This design was run with a modified .lib file in place of the original IHP SG13G2 PDK's. Gate delays, capacitances and power were changed (see the excerpt below), so these are not the results of the original IHP SG13G2. The PDK's .lef, .gds and wire RC files are unchanged.

--- src/rtl/alu_defs_pkg.sv ---
// Shared ALU definitions: function codes, issue opcodes and the issue-buffer entry record.
package alu_defs;

  localparam int unsigned DATA_W   = 32;
  localparam int unsigned FUNC_W   = 4;
  localparam int unsigned OP_W     = 6;
  localparam int unsigned IMM_W    = 16;
  localparam int unsigned SHAMT_W  = 5;

  localparam logic [FUNC_W-1:0] FN_ADD     = 4'd0;
  localparam logic [FUNC_W-1:0] FN_SUB     = 4'd1;
  localparam logic [FUNC_W-1:0] FN_AND     = 4'd2;
  localparam logic [FUNC_W-1:0] FN_OR      = 4'd3;
  localparam logic [FUNC_W-1:0] FN_XOR     = 4'd4;
  localparam logic [FUNC_W-1:0] FN_NOT     = 4'd5;
  localparam logic [FUNC_W-1:0] FN_SHL     = 4'd6;
  localparam logic [FUNC_W-1:0] FN_SRA     = 4'd7;
  localparam logic [FUNC_W-1:0] FN_SRL     = 4'd8;
  localparam logic [FUNC_W-1:0] FN_ILLEGAL = 4'hF;

  localparam logic [OP_W-1:0] OP_RTYPE = 6'd0;
  localparam logic [OP_W-1:0] OP_ADDI  = 6'd1;
  localparam logic [OP_W-1:0] OP_SUBI  = 6'd2;
  localparam logic [OP_W-1:0] OP_ANDI  = 6'd3;
  localparam logic [OP_W-1:0] OP_ORI   = 6'd4;
  localparam logic [OP_W-1:0] OP_XORI  = 6'd5;
  localparam logic [OP_W-1:0] OP_NOT   = 6'd6;
  localparam logic [OP_W-1:0] OP_SHLI  = 6'd7;
  localparam logic [OP_W-1:0] OP_SRAI  = 6'd8;
  localparam logic [OP_W-1:0] OP_SRLI  = 6'd9;

  // Highest R-type funct value that maps onto a real ALU function
  localparam logic [OP_W-1:0] FUNCT_MAX = 6'd8;

  typedef struct packed {
    logic [DATA_W-1:0] a;
    logic [DATA_W-1:0] b;
    logic [FUNC_W-1:0] func;
    logic              illegal;
  } alu_entry_t;

endpackage

--- src/rtl/alu_issue_if.sv ---
// Issue-stage handshake bundle: upstream instruction channel plus downstream ALU operation channel.
interface alu_issue_if;
  import alu_defs::*;

  logic               in_valid;
  logic               in_ready;
  logic [OP_W-1:0]    in_opcode;
  logic [OP_W-1:0]    in_funct;
  logic [DATA_W-1:0]  in_rs_val;
  logic [DATA_W-1:0]  in_rt_val;
  logic [IMM_W-1:0]   in_imm;
  logic [SHAMT_W-1:0] in_shamt;
  logic               out_valid;
  logic               out_ready;
  logic [DATA_W-1:0]  out_a;
  logic [DATA_W-1:0]  out_b;
  logic [FUNC_W-1:0]  out_func;
  logic               out_illegal;

  modport master (
    output in_valid, in_opcode, in_funct, in_rs_val, in_rt_val, in_imm, in_shamt, out_ready,
    input  in_ready, out_valid, out_a, out_b, out_func, out_illegal
  );

  modport slave (
    input  in_valid, in_opcode, in_funct, in_rs_val, in_rt_val, in_imm, in_shamt, out_ready,
    output in_ready, out_valid, out_a, out_b, out_func, out_illegal
  );

endinterface

--- src/rtl/alu_issue_stage_decode.sv ---
// Combinational instruction decode into an ALU operand/function entry.
module alu_issue_decode
  import alu_defs::*;
#(
  parameter bit LOGIC_SEXT = 1'b0
) (
  input  logic [OP_W-1:0]    opcode,
  input  logic [OP_W-1:0]    funct,
  input  logic [DATA_W-1:0]  rs_val,
  input  logic [DATA_W-1:0]  rt_val,
  input  logic [IMM_W-1:0]   imm,
  input  logic [SHAMT_W-1:0] shamt,
  output alu_entry_t         entry
);

  logic [DATA_W-1:0] imm_sext;
  logic [DATA_W-1:0] imm_zext;
  logic [DATA_W-1:0] imm_logic;

  assign imm_sext  = {{(DATA_W-IMM_W){imm[IMM_W-1]}}, imm};
  assign imm_zext  = {{(DATA_W-IMM_W){1'b0}}, imm};
  assign imm_logic = LOGIC_SEXT ? imm_sext : imm_zext;

  // Map opcode/funct to {a, b, func, illegal}; anything unrecognised falls through to the illegal tuple
  always_comb begin
    entry = '{a: '0, b: '0, func: FN_ILLEGAL, illegal: 1'b1};
    case (opcode)
      OP_RTYPE: begin
        if (funct <= FUNCT_MAX) begin
          entry = '{a: rs_val, b: rt_val, func: funct[FUNC_W-1:0], illegal: 1'b0};
        end
      end
      OP_ADDI: entry = '{a: rs_val, b: imm_sext,  func: FN_ADD, illegal: 1'b0};
      OP_SUBI: entry = '{a: rs_val, b: imm_sext,  func: FN_SUB, illegal: 1'b0};
      OP_ANDI: entry = '{a: rs_val, b: imm_logic, func: FN_AND, illegal: 1'b0};
      OP_ORI:  entry = '{a: rs_val, b: imm_logic, func: FN_OR,  illegal: 1'b0};
      OP_XORI: entry = '{a: rs_val, b: imm_logic, func: FN_XOR, illegal: 1'b0};
      OP_NOT:  entry = '{a: rs_val, b: '0,        func: FN_NOT, illegal: 1'b0};
      OP_SHLI: entry = '{a: rs_val, b: DATA_W'(shamt), func: FN_SHL, illegal: 1'b0};
      OP_SRAI: entry = '{a: rs_val, b: DATA_W'(shamt), func: FN_SRA, illegal: 1'b0};
      OP_SRLI: entry = '{a: rs_val, b: DATA_W'(shamt), func: FN_SRL, illegal: 1'b0};
      default: ;
    endcase
  end

endmodule

--- src/rtl/alu_issue_stage.sv ---
// ALU issue stage: decodes accepted instructions into a small FIFO and presents the head entry to the ALU.
module alu_issue_stage
  import alu_defs::*;
#(
  parameter int unsigned DEPTH      = 2,
  parameter bit          LOGIC_SEXT = 1'b0
) (
  input logic        clk,
  input logic        rst,
  input logic        flush,
  alu_issue_if.slave bus
);

  localparam int unsigned PTR_W = $clog2(DEPTH);
  localparam int unsigned CNT_W = $clog2(DEPTH + 1);

  alu_entry_t       mem [DEPTH];
  alu_entry_t       dec_entry;
  logic [PTR_W-1:0] wr_ptr;
  logic [PTR_W-1:0] rd_ptr;
  logic [CNT_W-1:0] count;
  logic             ready_en;
  logic             push;
  logic             pop;

  function automatic logic [PTR_W-1:0] ptr_next(input logic [PTR_W-1:0] p);
    return (p == PTR_W'(DEPTH - 1)) ? '0 : p + PTR_W'(1);
  endfunction

  alu_issue_decode #(.LOGIC_SEXT(LOGIC_SEXT)) u_decode (
    .opcode (bus.in_opcode),
    .funct  (bus.in_funct),
    .rs_val (bus.in_rs_val),
    .rt_val (bus.in_rt_val),
    .imm    (bus.in_imm),
    .shamt  (bus.in_shamt),
    .entry  (dec_entry)
  );

  // Handshake status comes only from registered state; ready_en keeps in_ready low throughout reset
  assign bus.in_ready  = ready_en && (count < CNT_W'(DEPTH));
  assign bus.out_valid = (count != '0);
  assign push          = bus.in_valid && bus.in_ready;
  assign pop           = bus.out_valid && bus.out_ready;

  // Head entry drives the ALU operands; storage is cleared in reset so these read zero then
  assign bus.out_a       = mem[rd_ptr].a;
  assign bus.out_b       = mem[rd_ptr].b;
  assign bus.out_func    = mem[rd_ptr].func;
  assign bus.out_illegal = mem[rd_ptr].illegal;

  // Release input acceptance on the first edge after reset deasserts
  always_ff @(posedge clk or negedge rst) begin
    if (!rst) ready_en <= 1'b0;
    else      ready_en <= 1'b1;
  end

  // Occupancy and pointers; flush discards everything including a same-cycle push
  always_ff @(posedge clk or negedge rst) begin
    if (!rst) begin
      count  <= '0;
      wr_ptr <= '0;
      rd_ptr <= '0;
    end else if (flush) begin
      count  <= '0;
      wr_ptr <= '0;
      rd_ptr <= '0;
    end else begin
      if (push) wr_ptr <= ptr_next(wr_ptr);
      if (pop)  rd_ptr <= ptr_next(rd_ptr);
      case ({push, pop})
        2'b10:   count <= count + CNT_W'(1);
        2'b01:   count <= count - CNT_W'(1);
        default: ;
      endcase
    end
  end

  // Entry storage written with the decoded tuple at input transfer
  always_ff @(posedge clk or negedge rst) begin
    if (!rst) begin
      for (int unsigned i = 0; i < DEPTH; i++) mem[i] <= '0;
    end else if (push && !flush) begin
      mem[wr_ptr] <= dec_entry;
    end
  end

endmodule

--- src/flat_wrapper.sv ---
// flat-port wrapper written by rule: the top's interface ports become plain ports
module alu_issue_stage_flat import alu_defs::*;
#(
  parameter int unsigned DEPTH      = 2,
  parameter bit          LOGIC_SEXT = 1'b0
)
  (clk, rst, flush, bus_in_valid, bus_in_opcode, bus_in_funct, bus_in_rs_val, bus_in_rt_val, bus_in_imm, bus_in_shamt, bus_out_ready, bus_in_ready, bus_out_valid, bus_out_a, bus_out_b, bus_out_func, bus_out_illegal);
  alu_issue_if bus_i ();
  input logic clk;
  input logic rst;
  input logic flush;
  input wire logic [$bits(bus_i.in_valid)-1:0] bus_in_valid;
  input wire logic [$bits(bus_i.in_opcode)-1:0] bus_in_opcode;
  input wire logic [$bits(bus_i.in_funct)-1:0] bus_in_funct;
  input wire logic [$bits(bus_i.in_rs_val)-1:0] bus_in_rs_val;
  input wire logic [$bits(bus_i.in_rt_val)-1:0] bus_in_rt_val;
  input wire logic [$bits(bus_i.in_imm)-1:0] bus_in_imm;
  input wire logic [$bits(bus_i.in_shamt)-1:0] bus_in_shamt;
  input wire logic [$bits(bus_i.out_ready)-1:0] bus_out_ready;
  output wire logic [$bits(bus_i.in_ready)-1:0] bus_in_ready;
  output wire logic [$bits(bus_i.out_valid)-1:0] bus_out_valid;
  output wire logic [$bits(bus_i.out_a)-1:0] bus_out_a;
  output wire logic [$bits(bus_i.out_b)-1:0] bus_out_b;
  output wire logic [$bits(bus_i.out_func)-1:0] bus_out_func;
  output wire logic [$bits(bus_i.out_illegal)-1:0] bus_out_illegal;
  assign bus_i.in_valid = bus_in_valid;
  assign bus_i.in_opcode = bus_in_opcode;
  assign bus_i.in_funct = bus_in_funct;
  assign bus_i.in_rs_val = bus_in_rs_val;
  assign bus_i.in_rt_val = bus_in_rt_val;
  assign bus_i.in_imm = bus_in_imm;
  assign bus_i.in_shamt = bus_in_shamt;
  assign bus_i.out_ready = bus_out_ready;
  assign bus_in_ready = bus_i.in_ready;
  assign bus_out_valid = bus_i.out_valid;
  assign bus_out_a = bus_i.out_a;
  assign bus_out_b = bus_i.out_b;
  assign bus_out_func = bus_i.out_func;
  assign bus_out_illegal = bus_i.out_illegal;
  alu_issue_stage #(.DEPTH(DEPTH), .LOGIC_SEXT(LOGIC_SEXT)) u_core (.clk(clk), .rst(rst), .flush(flush), .bus(bus_i));
endmodule
--- config.mk ---
export PLATFORM = ihp-sg13g2
export DESIGN_NAME = alu_issue_stage_flat
export DESIGN_NICKNAME = d
export VERILOG_FILES = /design/src/rtl/alu_defs_pkg.sv /design/src/rtl/alu_issue_if.sv /design/src/rtl/alu_issue_stage_decode.sv /design/src/rtl/alu_issue_stage.sv /design/src/flat_wrapper.sv
export SDC_FILE = /design/constraint.sdc
export NUM_CORES = 1
export LEC_CHECK = 0
export BUFFER_PORTS_ARGS = -buffer_cell sg13g2_buf_2
export CAP_MARGIN = 20
export CORE_AREA = 24 24 190 193
export DETAILED_ROUTE_END_ITERATION = 8
export DIE_AREA = 0 0 214 217
export LIB_FILES = /design/modified/sg13g2_stdcell_typ_1p20V_25C.lib
export PLACE_DENSITY = 0.82
export SLEW_MARGIN = 15
export SYNTH_ARGS = -nofsm -noshare
export SYNTH_HDL_FRONTEND = slang
export SYNTH_SLANG_ARGS = --single-unit
--- constraint.sdc ---
create_clock -name clk -period 1.8 [get_ports clk]
set_input_delay 0.18 -clock clk [delete_from_list [all_inputs] [get_ports clk]]
set_output_delay 0.18 -clock clk [all_outputs]
set_load 0.05 [all_outputs]
--- ihp-sg13g2_excerpts/config.mk ---
# From ihp-sg13g2/config.mk (excerpt)
# A value set with ?= is a default, which the design's own settings replace.
export DONT_USE_CELLS += \
sg13g2_lgcp_1 \
sg13g2_sighold \
sg13g2_slgcp_1 \
sg13g2_dfrbp_2
export CORE_MARGIN ?= 17.5
export PLACE_DENSITY ?= 0.65
export MIN_ROUTING_LAYER    ?= Metal2
export MAX_ROUTING_LAYER    ?= Metal5
--- ihp-sg13g2_excerpts/tech.lef ---
# From ihp-sg13g2/lef/sg13g2_tech.lef (excerpt)
LAYER Metal2
  TYPE ROUTING ;
  DIRECTION VERTICAL ;
  PITCH 0.48 ;
  WIDTH 0.20 ;
END Metal2
LAYER Metal3
  TYPE ROUTING ;
  DIRECTION HORIZONTAL ;
  PITCH 0.42 ;
  WIDTH 0.20 ;
END Metal3
LAYER Metal4
  TYPE ROUTING ;
  DIRECTION VERTICAL ;
  PITCH 0.48 ;
  WIDTH 0.20 ;
END Metal4
LAYER Metal5
  TYPE ROUTING ;
  DIRECTION HORIZONTAL ;
  PITCH 0.42 ;
  WIDTH 0.20 ;
END Metal5
# From ihp-sg13g2/lef/sg13g2_stdcell.lef (excerpt)
SITE CoreSite
  CLASS CORE ;
  SIZE 0.48 BY 3.78 ;
END CoreSite
--- ihp-sg13g2_excerpts/setRC.tcl ---
# From ihp-sg13g2/setRC.tcl (excerpt)
# kohm/um and pF/um, for estimates until the routed wires are extracted.
set_layer_rc -layer Metal2 -resistance 2.53519E-03 -capacitance 1.69121E-04
set_layer_rc -layer Metal3 -resistance 1.54329E-03 -capacitance 1.82832E-04
set_layer_rc -layer Metal4 -resistance 6.31424E-04 -capacitance 1.66454E-04
set_layer_rc -layer Metal5 -resistance 6.84051E-04 -capacitance 8.57431E-05
set_wire_rc -signal -resistance 2.07259E-03 -capacitance 1.73072E-04
set_wire_rc -clock -resistance 2.48603E-03 -capacitance 1.44812E-04
--- ihp-sg13g2_excerpts/modified/cells.lib ---
/* Modified .lib (not the original IHP SG13G2 values) */
/* An excerpt, not the whole library; the values are the modified ones that the flow read. It holds,
   for a selection of cell families, the type with the most total area after synthesis of run 1. It
   also covers part of the worst setup path after synthesis of run 1. Some of that path's arcs have
   their delay table, with only the index points near the path's slews and loads. Further tables are
   examples, with their first few index points only. Everything else is left out. */
/* /design/modified/sg13g2_stdcell_typ_1p20V_25C.lib (modified) */
library (sg13g2_stdcell_typ_1p20V_25C) {
  delay_model : table_lookup;
  capacitive_load_unit (1,pf);
  leakage_power_unit : "1pW";
  time_unit : "1ns";
  voltage_unit : "1V";
  input_threshold_pct_fall : 50;
  input_threshold_pct_rise : 50;
  nom_voltage : 1.2;
  output_threshold_pct_fall : 50;
  output_threshold_pct_rise : 50;
  slew_lower_threshold_pct_fall : 20;
  slew_lower_threshold_pct_rise : 20;
  slew_upper_threshold_pct_fall : 80;
  slew_upper_threshold_pct_rise : 80;
  power_lut_template (POWER_7x7ds1) {
    variable_1 : input_transition_time;
    variable_2 : total_output_net_capacitance;
  }
  lu_table_template (TIMING_DELAY_7x7ds1) {
    variable_1 : input_net_transition;
    variable_2 : total_output_net_capacitance;
  }
  power_lut_template (passive_POWER_7x1ds1) {
    variable_1 : input_transition_time;
  }
  cell (sg13g2_a22oi_1) {
    area : 10.8486;
    cell_leakage_power : 266.621;
    pin (Y) {
      direction : "output";
      function : "!((A1*A2)+(B1*B2))";
      timing () {
        related_pin : "A1";
        timing_sense : negative_unate;
        timing_type : combinational;
        cell_rise (TIMING_DELAY_7x7ds1) {
          index_1 ("0.0186, 0.0966");
          index_2 ("0.001, 0.0234");
          values ( \
            "0.0632681, 0.217093", \
            "0.0959728, 0.256062" \
          );
        }
      }
    }
    pin (A1) {
      direction : "input";
      capacitance : 0.00232771;
    }
    pin (A2) {
      direction : "input";
      capacitance : 0.00232177;
    }
    pin (B1) {
      direction : "input";
      capacitance : 0.0022784;
    }
    pin (B2) {
      direction : "input";
      capacitance : 0.00226154;
    }
  }
  cell (sg13g2_and2_1) {
    area : 9.072;
    cell_leakage_power : 141.738;
    pin (X) {
      direction : "output";
      function : "(A*B)";
      timing () {
        related_pin : "A";
        timing_sense : positive_unate;
        timing_type : combinational;
        cell_rise (TIMING_DELAY_7x7ds1) {
          index_1 ("0.0186, 0.0966");
          index_2 ("0.001, 0.0234");
          values ( \
            "0.0808829, 0.1648", \
            "0.120154, 0.205259" \
          );
        }
      }
    }
    pin (A) {
      direction : "input";
      capacitance : 0.00264426;
    }
    pin (B) {
      direction : "input";
      capacitance : 0.00263756;
    }
  }
  cell (sg13g2_buf_1) {
    area : 7.2576;
    pin (X) {
      direction : "output";
      function : "A";
      timing () {
        related_pin : "A";
        timing_sense : positive_unate;
        timing_type : combinational;
        cell_fall (TIMING_DELAY_7x7ds1) {
          index_1 ("0.0186, 0.0966, 0.174");
          index_2 ("0.001, 0.0234, 0.039, 0.0648");
          values ( \
            "0.0458475, 0.0938652, 0.124213, 0.174146", \
            "0.0743687, 0.123658, 0.154064, 0.204037", \
            "0.0917163, 0.142214, 0.172714, 0.22282" \
          );
        }
      }
    }
    pin (A) {
      direction : "input";
      capacitance : 0.00194652;
    }
  }
  cell (sg13g2_buf_8) {
    area : 23.5872;
    cell_leakage_power : 858.936;
    pin (X) {
      direction : "output";
      function : "A";
    }
    pin (A) {
      direction : "input";
      capacitance : 0.00736657;
    }
  }
  cell (sg13g2_dfrbpq_1) {
    area : 48.9888;
    cell_leakage_power : 755.564;
    pin (Q) {
      direction : "output";
      function : "IQ";
      timing () {
        related_pin : "CLK";
        timing_sense : non_unate;
        timing_type : rising_edge;
        cell_fall (TIMING_DELAY_7x7ds1) {
          index_1 ("0.0186, 0.0966");
          index_2 ("0.001, 0.0234");
          values ( \
            "0.163542, 0.221665", \
            "0.203408, 0.261664" \
          );
        }
      }
    }
    pin (CLK) {
      direction : "input";
      capacitance : 0.00238192;
      internal_power () {
        rise_power (passive_POWER_7x1ds1) {
          index_1 ("0.0186, 0.0966, 0.174");
          values ( \
            "0.00983165, 0.00948784, 0.00951134" \
          );
        }
      }
    }
    pin (D) {
      direction : "input";
      capacitance : 0.00122087;
    }
    pin (RESET_B) {
      direction : "input";
      capacitance : 0.00437453;
    }
    ff (IQ,IQN) {
      clear : "RESET_B'";
      clocked_on : "CLK";
      next_state : "D";
    }
  }
  cell (sg13g2_inv_1) {
    area : 5.4432;
    cell_leakage_power : 63.0032;
    pin (Y) {
      direction : "output";
      function : "!(A)";
      timing () {
        related_pin : "A";
        timing_sense : negative_unate;
        timing_type : combinational;
        cell_rise (TIMING_DELAY_7x7ds1) {
          index_1 ("0.0186, 0.0966");
          index_2 ("0.001, 0.0234, 0.039");
          values ( \
            "0.0152179, 0.0628237, 0.0948214", \
            "0.0294767, 0.0942605, 0.127533" \
          );
        }
      }
    }
    pin (A) {
      direction : "input";
      capacitance : 0.00237998;
    }
  }
  cell (sg13g2_mux2_1) {
    area : 18.144;
    cell_leakage_power : 403.996;
    pin (X) {
      direction : "output";
      function : "(!S*A0)+(S*A1)";
      timing () {
        related_pin : "A0";
        timing_sense : positive_unate;
        timing_type : combinational;
        cell_rise (TIMING_DELAY_7x7ds1) {
          index_1 ("0.0186, 0.0966, 0.174");
          index_2 ("0.001, 0.0234");
          values ( \
            "0.0847611, 0.160528", \
            "0.122863, 0.198986", \
            "0.14879, 0.225872" \
          );
        }
      }
      internal_power () {
        related_pin : "S";
        rise_power (POWER_7x7ds1) {
          index_1 ("0.0186, 0.0966, 0.174");
          index_2 ("0.001, 0.0234");
          values ( \
            "0.0056276, 0.00586357", \
            "0.00557097, 0.00579497", \
            "0.00555162, 0.00573173" \
          );
        }
      }
    }
    pin (A0) {
      direction : "input";
      capacitance : 0.00255811;
    }
    pin (A1) {
      direction : "input";
      capacitance : 0.00265384;
    }
    pin (S) {
      direction : "input";
      capacitance : 0.00464629;
    }
  }
  cell (sg13g2_nand2_1) {
    area : 7.2576;
    cell_leakage_power : 86.9328;
    pin (Y) {
      direction : "output";
      function : "!(A*B)";
      timing () {
        related_pin : "A";
        timing_sense : negative_unate;
        timing_type : combinational;
        cell_rise (TIMING_DELAY_7x7ds1) {
          index_1 ("0.0186, 0.0966, 0.174");
          index_2 ("0.001, 0.0234");
          values ( \
            "0.0188559, 0.072094", \
            "0.0362756, 0.107496", \
            "0.0449688, 0.135546" \
          );
        }
      }
    }
    pin (A) {
      direction : "input";
      capacitance : 0.00227988;
    }
    pin (B) {
      direction : "input";
      capacitance : 0.00235271;
    }
  }
  cell (sg13g2_nor2_1) {
    area : 7.2576;
    cell_leakage_power : 91.2159;
    pin (Y) {
      direction : "output";
      function : "!(A+B)";
      timing () {
        related_pin : "A";
        timing_sense : negative_unate;
        timing_type : combinational;
        cell_rise (TIMING_DELAY_7x7ds1) {
          index_1 ("0.0186, 0.0966");
          index_2 ("0.001, 0.0234, 0.039");
          values ( \
            "0.0335583, 0.138334, 0.210157", \
            "0.0524885, 0.163232, 0.235297" \
          );
        }
      }
    }
    pin (A) {
      direction : "input";
      capacitance : 0.00316231;
    }
    pin (B) {
      direction : "input";
      capacitance : 0.00303582;
    }
  }
  cell (sg13g2_o21ai_1) {
    area : 9.072;
    cell_leakage_power : 170.964;
    pin (Y) {
      direction : "output";
      function : "!((A1+A2)*B1)";
      timing () {
        related_pin : "A1";
        timing_sense : negative_unate;
        timing_type : combinational;
        cell_rise (TIMING_DELAY_7x7ds1) {
          index_1 ("0.0186, 0.0966");
          index_2 ("0.0234, 0.039, 0.0648, 0.108");
          values ( \
            "0.18561, 0.274717, 0.421655, 0.667955", \
            "0.212507, 0.301848, 0.448993, 0.695106" \
          );
        }
      }
      internal_power () {
        related_pin : "B1";
        rise_power (POWER_7x7ds1) {
          index_1 ("0.0186, 0.0966, 0.174");
          index_2 ("0.001, 0.0234");
          values ( \
            "0.00100116, 0.00130476", \
            "0.000910496, 0.00116523", \
            "0.000998151, 0.00107972" \
          );
        }
      }
    }
    pin (A1) {
      direction : "input";
      capacitance : 0.00279839;
    }
    pin (A2) {
      direction : "input";
      capacitance : 0.0027727;
    }
    pin (B1) {
      direction : "input";
      capacitance : 0.00266399;
    }
  }
  cell (sg13g2_or2_1) {
    area : 9.072;
    cell_leakage_power : 166.598;
    pin (X) {
      direction : "output";
      function : "(A+B)";
      timing () {
        related_pin : "A";
        timing_sense : positive_unate;
        timing_type : combinational;
        cell_rise (TIMING_DELAY_7x7ds1) {
          index_1 ("0.0186, 0.0966, 0.174");
          index_2 ("0.001, 0.0234, 0.039");
          values ( \
            "0.0512937, 0.11133, 0.150854", \
            "0.0851127, 0.145625, 0.185198", \
            "0.106922, 0.168226, 0.207761" \
          );
        }
      }
    }
    pin (A) {
      direction : "input";
      capacitance : 0.00251812;
    }
    pin (B) {
      direction : "input";
      capacitance : 0.00234306;
    }
  }
  cell (sg13g2_tiehi) {
    area : 7.2576;
    cell_leakage_power : 84.7765;
    pin (L_HI) {
      direction : "output";
      function : "1";
    }
  }
  cell (sg13g2_xor2_1) {
    area : 14.5152;
    cell_leakage_power : 243.958;
    pin (X) {
      direction : "output";
      function : "(A^B)";
      timing () {
        related_pin : "A";
        timing_sense : non_unate;
        timing_type : combinational;
        cell_rise (TIMING_DELAY_7x7ds1) {
          index_1 ("0.0186, 0.0966, 0.174");
          index_2 ("0.001, 0.0234, 0.039");
          values ( \
            "0.0599007, 0.19448, 0.286654", \
            "0.0890864, 0.228242, 0.320716", \
            "0.106947, 0.256663, 0.34991" \
          );
        }
      }
    }
    pin (A) {
      direction : "input";
      capacitance : 0.00597508;
    }
    pin (B) {
      direction : "input";
      capacitance : 0.00534103;
    }
  }
}
Results with the modified .lib:
== The excerpt's cells in the synthesized netlist of run 1 ==
{| class="wikitable"
|+ Cells by type
! cell type !! number !! area (um2)
|-
| dfrbpq_1 || 143 || 7005.4
|-
| mux2_1 || 50 || 907.2
|-
| o21ai_1 || 77 || 698.5
|-
| nand2_1 || 96 || 696.7
|-
| a22oi_1 || 41 || 444.8
|-
| inv_1 || 73 || 397.4
|-
| and2_1 || 35 || 317.5
|-
| buf_8 || 10 || 235.9
|-
| buf_1 || 31 || 225.0
|-
| nor2_1 || 13 || 94.3
|-
| xor2_1 || 3 || 43.5
|-
| or2_1 || 3 || 27.2
|-
| tiehi || 1 || 7.3
|-
| other types (25) || 171 || 1892.4
|-
| total || 747 || 12993.2
|}

== Slew, load and delay along the worst setup path after synthesis of run 1 ==
No wires, ideal clock.

* Kind: flip-flop to output port
* Launch clock arrival: 0.0000 ns

{| class="wikitable"
|+ Arcs
! cell type !! arc !! edges !! input transition (ns) !! fanout !! output load (pF) !! arc delay (ns) !! arrival at the output (ns)
|-
| dfrbpq_1 || CLK to Q || rise to fall || 0.0000 || 1 || 0.0019 || 0.1564 || 0.1564
|-
| buf_1 || A to X || fall to fall || 0.0182 || 8 || 0.0154 || 0.0765 || 0.2329
|-
| buf_1 || A to X || fall to fall || 0.0490 || 10 || 0.0446 || 0.1468 || 0.3797
|-
| buf_1 || A to X || fall to fall || 0.1248 || 10 || 0.0272 || 0.1378 || 0.5176
|-
| o21ai_1 || A1 to Y || fall to rise || 0.0801 || 1 || 0.0500 || 0.3588 || 0.8764
|}

* Data arrival time: 0.8764 ns
* Data required time: 1.6200 ns
* Slack: 0.7436 ns

Results with the modified .lib:
==> results of run 1 <==
## Yosys cell counts, types with 8 or more instances
master | count | area share, %
dfrbpq_1 | 143 | 54
nand2_1 | 96 | 5.4
o21ai_1 | 77 | 5.4
inv_1 | 73 | 3.1
nand3_1 | 61 | 4.3
mux2_1 | 50 | 7.0
a22oi_1 | 41 | 3.4
and2_1 | 35 | 2.4
a21o_1 | 32 | 3.1
buf_1 | 31 | 1.7
nand2_2 | 16 | 1.3
nor2_1 | 13 | 0.73
a21oi_1 | 10 | 0.70
buf_8 | 10 | 1.8
buf_2 | 8 | 0.56
nand4_1 | 8 | 0.67
## kinds of logic after synthesis
| kind of cell | count (synthesis) |
|---|---|
| and+or+nand+nor | 257 |
| AOI/OAI and AO/OA | 164 |
| DFF | 143 |
| buffers and inverters | 128 |
| muxes | 50 |
| xor gates and xnor gates | 4 |
| other | 1 |
## cell type report
type | count | area [um2] | area share (%)
clock inverters | 15 | 81.6 | 0.504
flip-flops and latches | 143 | 7010 | 43.2
inverters | 73 | 397 | 2.45
repair buffers | 272 | 2300 | 14.2
clock buffers | 49 | 1500 | 9.29
multi-input cells | 475 | 4900 | 30.3
tie cells | 1 | 7.26 | 0.0448
## per-stage QoR
step                power (mW)  cells  hold WS [ns]  worst slack (ns)  cell area (um2)
finish                    9.04   1028        0.0360             0.280            16200
global route              9.35   1028       0.00801             0.124            16200
CTS                       9.09   1028        0.0158             0.227            16200
detailed placement        5.38    964         0.267             0.381            14600
global placement          5.35    964         0.263             0.421            14600
floorplan                 4.98    747         0.255             0.744            13000
## state kept, by name (all words and copies together), names as in the netlist
| register | flops |
|---|---|
| u_core.ready_en | 1 |
| u_core.count | 2 |
| u_core.rd_ptr | 1 |
| u_core.mem | 138 |
| u_core.wr_ptr | 1 |
## how the worst max path moves through the flow
stage	from	end	slack [ns]
floorplan	u_core.rd_ptr	bus_out_b[17]	0.74
global placement	u_core.count[1]	u_core.mem[44]	0.42
detailed placement	bus_in_opcode[1]	u_core.mem[89]	0.38
CTS	u_core.rd_ptr	bus_out_b[17]	0.23
global route	u_core.rd_ptr	bus_out_b[17]	0.12
finish	u_core.rd_ptr	bus_out_b[17]	0.28
## worst min-delay path, cell delays in order
cell and delay [ns]:
buf_2 0.05, inv_1 0.02, o21ai_1 0.04
## power groups by stage
stage / sequential (mW) / clock (mW) / combinational, mW
after floorplan: 4.34 / 0 / 0.638
after global placement: 4.36 / 0 / 0.994
after detailed placement: 4.37 / 0 / 1.01
after CTS: 4.35 / 3.73 / 1.02
after global routing: 4.37 / 3.88 / 1.10
final: 4.35 / 3.69 / 1.00
## per-layer routing
metal | wire length, um | vias to the layer above | track usage, % | share of wire (%)
Metal4 | 1230 | 0 | 0.517 | 4.1
Metal2 | 16400 | 2850 | 22.0 | 55
Metal5 | 0 | - | 0 | 0
Metal3 | 12300 | 150 | 12.6 | 41
Metal1 | - | 3191 | - | -
==> impl_metrics.yaml, run 1 <==
critical_path:
  crit_required_ns: 1.62
  critPathTopFamily: "buffers and inverters"
  endpoint_kind: "output pin"
  reg2reg_depth: 8
  r2r_start: "u_core.count[1]"
  cp_common_cell: "buf_1"
  timing.rr.end: "u_core.mem[45]"
  worstPathMaxFanout: 8
  crit_path_max_incr_delay_ns: 0.25
  critPathArrivalTime_ns: 1.34
  worst_setup_path_start_kind: "flip-flop"
  reg2reg_slack_ns: 0.48
  critPathSlowestCell: "dfrbpq_1"
  crit_buf_inv: 5
  cp_num_cells: 7
  worstSetupPathType: "flip-flop to output pin"
  path_cells: "buf_2 -> buf_1 -> buf_1 -> buf_1 -> nand2_1 -> o21ai_1 -> buf_2"
job:
  maxCapViolations: 0
cells_and_area:
  layout_commonest_cell: "buf_2"
  area_growth_pct: 24.7
  antennaDiodeCount: 0
  drive_gt1_share_pct: 25.1
  final_core_utilization_pct: 58.8
  mostFrequentLayoutCells: "buf_2, dfrbpq_1, nand2_1, buf_1, inv_1"
  nNetsFinal: 1117
  fillers: 1457
route:
  detail_route.iter0.violations: 419
  drt-pass1-iter-count: 4
  vias: 6191
  wl_per_cell_um: 29.2
  totalWireLength_um: 30000
  viasPerCell: 6.02
  drc: 0
  ant_nets: 0
logic_synthesis:
  synth_cells: 747
  synth_xor_area_share_pct: 0.447
  syn_avg_cell_area_um2: 17.4
  synth_comb_area_leader: "simple AND/OR/NAND/NOR gates"
  synthFlopType: "dfrbpq_1"
  yosysUniqueCellTypes: 38
  synth_mux_area_share_pct: 6.98
  ys_ff_latch: 143
  syn-num-nets: 849
  seq_area_frac_synth_pct: 53.9
  synth_compound_area_share_pct: 13.1
  netlist_area_mm2: 0.0130
  yosysWarningCount: 1
  synthSimpleGateAreaFrac_pct: 17.2
cts:
  clock-sinks: 143
  cts_root_buf: "buf_8"
  clk_latency_ns: 0.30
  cts_resized: 0
  path_clk_slew_ns: 0.02
  cts_buffer_depth: 3
  cts-hold-fix-buffers: 0
  post-cts-setup-buffers: 0
  cts_inserted_buffers: 49
  htree_levels: 5
  cts_tree: "done"
floorplanning:
  fp.dieW_um: 214
  die_y_um: 217
  core.rowCount: 44
  die-area_mm2: 0.0464
  core_mm2: 0.0275
  ios: 173
  tap_cells: 0
  initial_core_util_pct: 47.2
sta:
  worstMarginPinSlew_ns: 0.334
  setup_violations: 0
  hold_viol: 0
  rsz0062_at_grt: "no"
  drv_fanout: 1
  finalMaxSlewViolations: 0
  slew_headroom_pct: 86.7
  fmax_ghz: 0.658
  tns_ns: 0
  period_minus_slack_ns: 1.52
  finalCritPeriodShare_pct: 84.5
  fin_skew_ns: 0.00670
run_status:
  status: "finished with violations"
  failed_checks: "fanout limit"
global_route:
  overflow: 0
  track_usage_pct: 8.52
  grt_max_degree: 17
  grt_pass1_wl_um: 45000
  antenna_found_initial: 0
  grt_pass1_vias: 6363
power_and_ir_drop:
  sequentialPowerShare_pct: 48.1
  p_int_mw: 7.27
  p_per_area_mw_per_mm2: 558
  leakagePower_nw: 1180
  switching_share_pct: 19.6
  power.net_switching_mw: 1.77
  combPwrFrac_pct: 11.1
  clkPwrFrac_pct: 40.8
  vdd_drop_max_v: 0.00695
placement:
  hpwlAfterDp_um: 23700
  io_buffers: 172
  gp_congestion: 0.557
hold_path:
  hp-class: "input pin to flip-flop"
  holdPathEnd: "u_core.mem[106]"
  min_from: "bus_in_rs_val[0]"
  holdPathStages: 3
(Power assumes the default switching activity.)
==> run 2, diff against run 1 <==
Clock period 1.8 ns to 1.6 ns, I/O delays scaled along.
Results with the modified .lib:
==> impl_metrics.yaml, run 2 (synthesized netlist as in run 1, its figures left out) <==
power_and_ir_drop:
  p_per_area_mw_per_mm2: 623
  switching_share_pct: 19.8
  leakagePower_nw: 1170
  vdd_drop_max_v: 0.00887
  power.net_switching_mw: 2.03
  p_int_mw: 8.19
  clkPwrFrac_pct: 40.9
  combPwrFrac_pct: 11.3
  sequentialPowerShare_pct: 47.9
cells_and_area:
  area_growth_pct: 26.2
  nNetsFinal: 1131
  multi_input_area_mm2: 0.00490
  drive_gt1_share_pct: 24.7
  fillers: 1422
  antennaDiodeCount: 0
  top_regs: "u_core.mem: 138 flops, u_core.count: 2 flops"
  seq_area_mm2: 0.00701
  layout_commonest_cell: "buf_2"
  top_register: "u_core.mem"
  largest_register_ffs: 138
  final_core_utilization_pct: 59.5
  mostFrequentLayoutCells: "buf_2, dfrbpq_1, buf_1, nand2_1, inv_1"
cts:
  post-cts-setup-buffers: 0
  clock-sinks: 143
  clk_latency_ns: 0.30
  path_clk_slew_ns: 0.02
  cts_buffer_depth: 3
  cts_tree: "done"
  cts_root_buf: "buf_8"
  cts_inserted_buffers: 49
  htree_levels: 5
sta:
  finalCritPeriodShare_pct: 87.6
  rsz0062_at_grt: "no"
  worstMarginPinSlew_ns: 0.422
  drv_fanout: 1
  tns_ns: 0
  fmax_ghz: 0.713
  period_minus_slack_ns: 1.40
  slew_headroom_pct: 83.2
  hold_viol: 0
  finalMaxSlewViolations: 0
  fin_skew_ns: 0.00659
  setup_violations: 0
route:
  maxUsedRoutingLayer: "Metal4"
  viasPerCell: 6.03
  wl_metal3_um: 12900
  totalWireLength_um: 30900
  wl_per_cell_um: 29.6
  detail_route.iter0.violations: 467
  ant_nets: 0
  drt-pass1-iter-count: 4
  drc: 0
  drt-metal2-wl_um: 16500
  vias: 6279
  metal4WireLength_um: 1450
global_route:
  overflow: 0
  grt_pass1_wl_um: 46000
  antenna_found_initial: 0
  track_usage_pct: 8.73
  grt_max_degree: 17
  grt_pass1_vias: 6449
critical_path:
  reg2reg_slack_ns: 0.24
  critPathSlowestCell: "dfrbpq_2"
  cp_common_cell: "buf_1"
  crit_path_max_incr_delay_ns: 0.26
  worst_setup_path_start_kind: "flip-flop"
  crit_required_ns: 1.44
  worstSetupPathType: "flip-flop to output pin"
  critPathArrivalTime_ns: 1.24
  path_cells: "buf_1 -> buf_1 -> mux2_1 -> buf_2"
  worstPathMaxFanout: 7
  endpoint_kind: "output pin"
placement:
  hpwlAfterDp_um: 23900
  io_buffers: 172
  gp_congestion: 0.567
floorplanning:
  die-area_mm2: 0.0464
  core_mm2: 0.0275
  fp.dieW_um: 214
  initial_core_util_pct: 47.2
  ios: 173
  core.rowCount: 44
  die_y_um: 217
  tap_cells: 0
job:
  maxCapViolations: 0
run_status:
  failed_checks: "fanout limit"
  status: "finished with violations"
hold_path:
  hp-class: "input pin to flip-flop"
run 2: final cells by class:
cell class	count	share of cell area, %
flip-flops and latches	143	42.7
multi-input cells	475	29.9
clock buffers	49	9.17
repair buffers	286	15.2
tie cells	1	0.0443
clock inverters	15	0.498
inverters	73	2.42
run 2: routing by layer:
| metal | vias to the layer above | track usage (%) |
|---|---|---|
| Metal1 | 3205 | - |
| Metal2 | 2905 | 22.8 |
| Metal3 | 169 | 12.9 |
| Metal4 | 0 | 0.216 |
| Metal5 | - | 0 |
run 2: stage by stage:
stage | power [mW] | instances | hold WS, ns | worst slack, ns | area, um2
after global routing | 10.6 | 1042 | 0.000334 | 0.0616 | 16400
final | 10.2 | 1042 | 0.0200 | 0.198 | 16400
after detailed placement | 6.06 | 967 | 0.267 | 0.220 | 14600
after floorplan | 5.60 | 747 | 0.253 | 0.555 | 13000
after global placement | 6.03 | 967 | 0.263 | 0.250 | 14600
after CTS | 10.3 | 1038 | 0.000822 | 0.0583 | 16300
run 2: critical path: cells and delay by family (launching register included):
family	cells	cell delay [ns]
mux	1	0.22
flops	1	0.26
buf+inv	3	0.47
run 2: final timing paths:
check,end,depth (start not counted),startpoint
max,bus_out_a[1],4,u_core.rd_ptr
max in group asynchronous,u_core.mem[96],4,rst
min reg2reg,u_core.mem[107],2,u_core.mem[107]
max reg2reg,u_core.mem[94],6,u_core.ready_en
min in group asynchronous,u_core.mem[78],2,rst
min,u_core.mem[133],3,bus_in_rs_val[27]
run 2: repair_timing:
item	CTS	global route
hold endpoints to repair	7	4
hold buffers	7	4
resized for setup	0	1
endpoints found under the setup margin	0	8
run 2: power by group through the flow:
stage | combinational [mW] | clock, mW | sequential [mW]
after floorplan | 0.717 | 0 | 4.88
after global placement | 1.12 | 0 | 4.91
after detailed placement | 1.14 | 0 | 4.92
after CTS | 1.16 | 4.21 | 4.89
after global routing | 1.25 | 4.39 | 4.92
final | 1.15 | 4.18 | 4.89
==> run 3, diff against run 2 <==
Settings changed: CELL_PAD_IN_SITES_DETAIL_PLACEMENT set to 1, CELL_PAD_IN_SITES_GLOBAL_PLACEMENT set to 1, CORE_AREA 24 24 190 193 to 18 18 191 194, DIE_AREA 0 0 214 217 to 0 0 209 212, PLACE_DENSITY 0.82 to 0.92.
Results with the modified .lib:
==> impl_metrics.yaml, run 3 (synthesized netlist as in run 1, its figures left out) <==
global_route:
  grt_pass1_wl_um: 50200
  grt_max_degree: 17
  track_usage_pct: 9.98
  overflow: 0
  grt_pass1_vias: 6768
  antenna_found_initial: 0
sta:
  hold_viol: 0
  fin_skew_ns: 0.00560
  tns_ns: 0
  slew_headroom_pct: 86.6
  setup_violations: 0
  setup_ws_ns: 0.169
  period_minus_slack_ns: 1.43
  finalCritPeriodShare_pct: 89.4
  fmax_ghz: 0.699
  rsz0062_at_grt: "no"
  drv_fanout: 1
  worstMarginPinSlew_ns: 0.337
  finalMaxSlewViolations: 0
critical_path:
  critPathArrivalTime_ns: 1.27
  critPathSlowestCell: "dfrbpq_1"
  cp_common_cell: "buf_1"
  worstSetupPathType: "flip-flop to output pin"
  crit_path_max_incr_delay_ns: 0.27
  worst_setup_path_start_kind: "flip-flop"
  worstPathMaxFanout: 6
  endpoint_kind: "output pin"
  path_cells: "buf_1 -> buf_1 -> mux2_1 -> buf_2"
  critPathTopFamily: "buffers and inverters"
  crit_required_ns: 1.44
  crit_buf_inv: 3
power_and_ir_drop:
  clkPwrFrac_pct: 40.9
  combPwrFrac_pct: 11.4
  p_int_mw: 8.20
  sequentialPowerShare_pct: 47.6
  leakagePower_nw: 1210
  vdd_drop_max_v: 0.0136
  switching_share_pct: 20.2
  power_mw: 10.3
  p_per_area_mw_per_mm2: 626
  power.net_switching_mw: 2.08
placement:
  dp_slack_ns: 0.226
  gp_congestion: 0.535
  placed_cell_area_mm2: 0.0146
  io_buffers: 172
  hpwlAfterDp_um: 25300
floorplanning:
  tap_cells: 0
  ios: 173
  die_y_um: 212
  core.rowCount: 46
  initial_core_util_pct: 43.4
  fp.dieW_um: 209
  die-area_mm2: 0.0443
  core_mm2: 0.0300
route:
  vias: 6344
  drt-pass1-iter-count: 4
  viasPerCell: 6.08
  detail_route.iter0.violations: 350
  totalWireLength_um: 33500
  ant_nets: 0
  wl_per_cell_um: 32.2
  drc: 0
cells_and_area:
  fillers: 2012
  area_growth_pct: 26.4
  top_register: "u_core.mem"
  top_regs: "u_core.mem: 138 flops, u_core.count: 2 flops"
  nNetsFinal: 1132
  drive_gt1_share_pct: 24.8
  design_area_mm2: 0.0164
  antennaDiodeCount: 0
  mostFrequentLayoutCells: "buf_2, dfrbpq_1, nand2_1, buf_1, inv_1"
  final_core_utilization_pct: 54.8
  largest_register_ffs: 138
  layout_commonest_cell: "buf_2"
run_status:
  status: "finished with violations"
  failed_checks: "fanout limit"
cts:
  cts_inserted_buffers: 49
  cts_tree: "done"
  htree_levels: 5
  path_clk_slew_ns: 0.02
  clock-sinks: 143
  cts_root_buf: "buf_8"
  clk_latency_ns: 0.30
  cts_buffer_depth: 3
hold_path:
  hp-class: "input pin to flip-flop"
job:
  maxCapViolations: 0
run 3: changes by cell type in the layout (fill, tap and decap cells not counted):
| cell | previous run | this run |
|---|---|---|
| dlygate4sd3_1 | 11 | 13 |
| dfrbpq_1 | 142 | 143 |
| buf_2 | 178 | 181 |
| buf_1 | 97 | 93 |
| dfrbpq_2 | 1 | 0 |
run 3: repair_timing:
| action | 4_1_cts | 5_1_grt |
|---|---|---|
| setup buffers | 0 | 0 |
| gates resized for setup | 0 | 2 |
| endpoints found under the hold margin | 3 | 10 |
| hold buffers | 3 | 10 |
| endpoints found under the setup margin | 0 | 7 |
run 3: final cells by class:
| type | instances | area [um2] | share of cell area (%) |
|---|---|---|---|
| inverters | 73 | 397 | 2.42 |
| repair buffers | 287 | 2530 | 15.4 |
| multi-input cells | 475 | 4900 | 29.8 |
| clock inverters | 15 | 81.6 | 0.497 |
| flip-flops and latches | 143 | 7010 | 42.6 |
| clock buffers | 49 | 1500 | 9.16 |
| tie cells | 1 | 7.26 | 0.0442 |
run 3: worst paths after layout:
check                                   to  depth (start not counted)               from  slack [ns]
max in group asynchronous  u_core.mem[133]                          4                rst        0.94
min reg2reg                u_core.mem[129]                          2    u_core.mem[129]        0.27
min                        u_core.mem[127]                          3  bus_in_rs_val[21]        0.02
max                          bus_out_a[30]                          4      u_core.rd_ptr        0.17
max reg2reg                 u_core.mem[18]                          7    u_core.count[1]        0.22
min in group asynchronous    u_core.mem[9]                          2                rst        0.22
run 3: power by group through the flow:
stage	Clock (mW)	Sequential (mW)	Combinational [mW]
6_report	4.21	4.90	1.18
5_1_grt	4.40	4.92	1.28
4_1_cts	4.23	4.90	1.17
3_5_place_dp	0	4.92	1.15
3_3_place_gp	0	4.91	1.12
2_1_floorplan	0	4.88	0.717
run 3: stage by stage:
stage / hold slack, ns / instances
floorplan: 0.253 / 747
global placement: 0.263 / 966
detailed placement: 0.268 / 966
CTS: 0.00183 / 1033
global route: 0.000897 / 1043
finish: 0.0205 / 1043
run 3: layer usage:
metal   global-route usage [%]  up-vias  part of all wire [%]  routed length (um)
Metal2                    27.6     2993                    57               19300
Metal5                       0        -                  0.11                  36
Metal3                    14.0      119                    40               13300
Metal4                       0        7                   2.8                 950
Metal1                       -     3225                     -                   -
run 3: tightest hold or removal path: stages:
cell and delay (ns):
buf_2 0.05, inv_1 0.02, o21ai_1 0.04
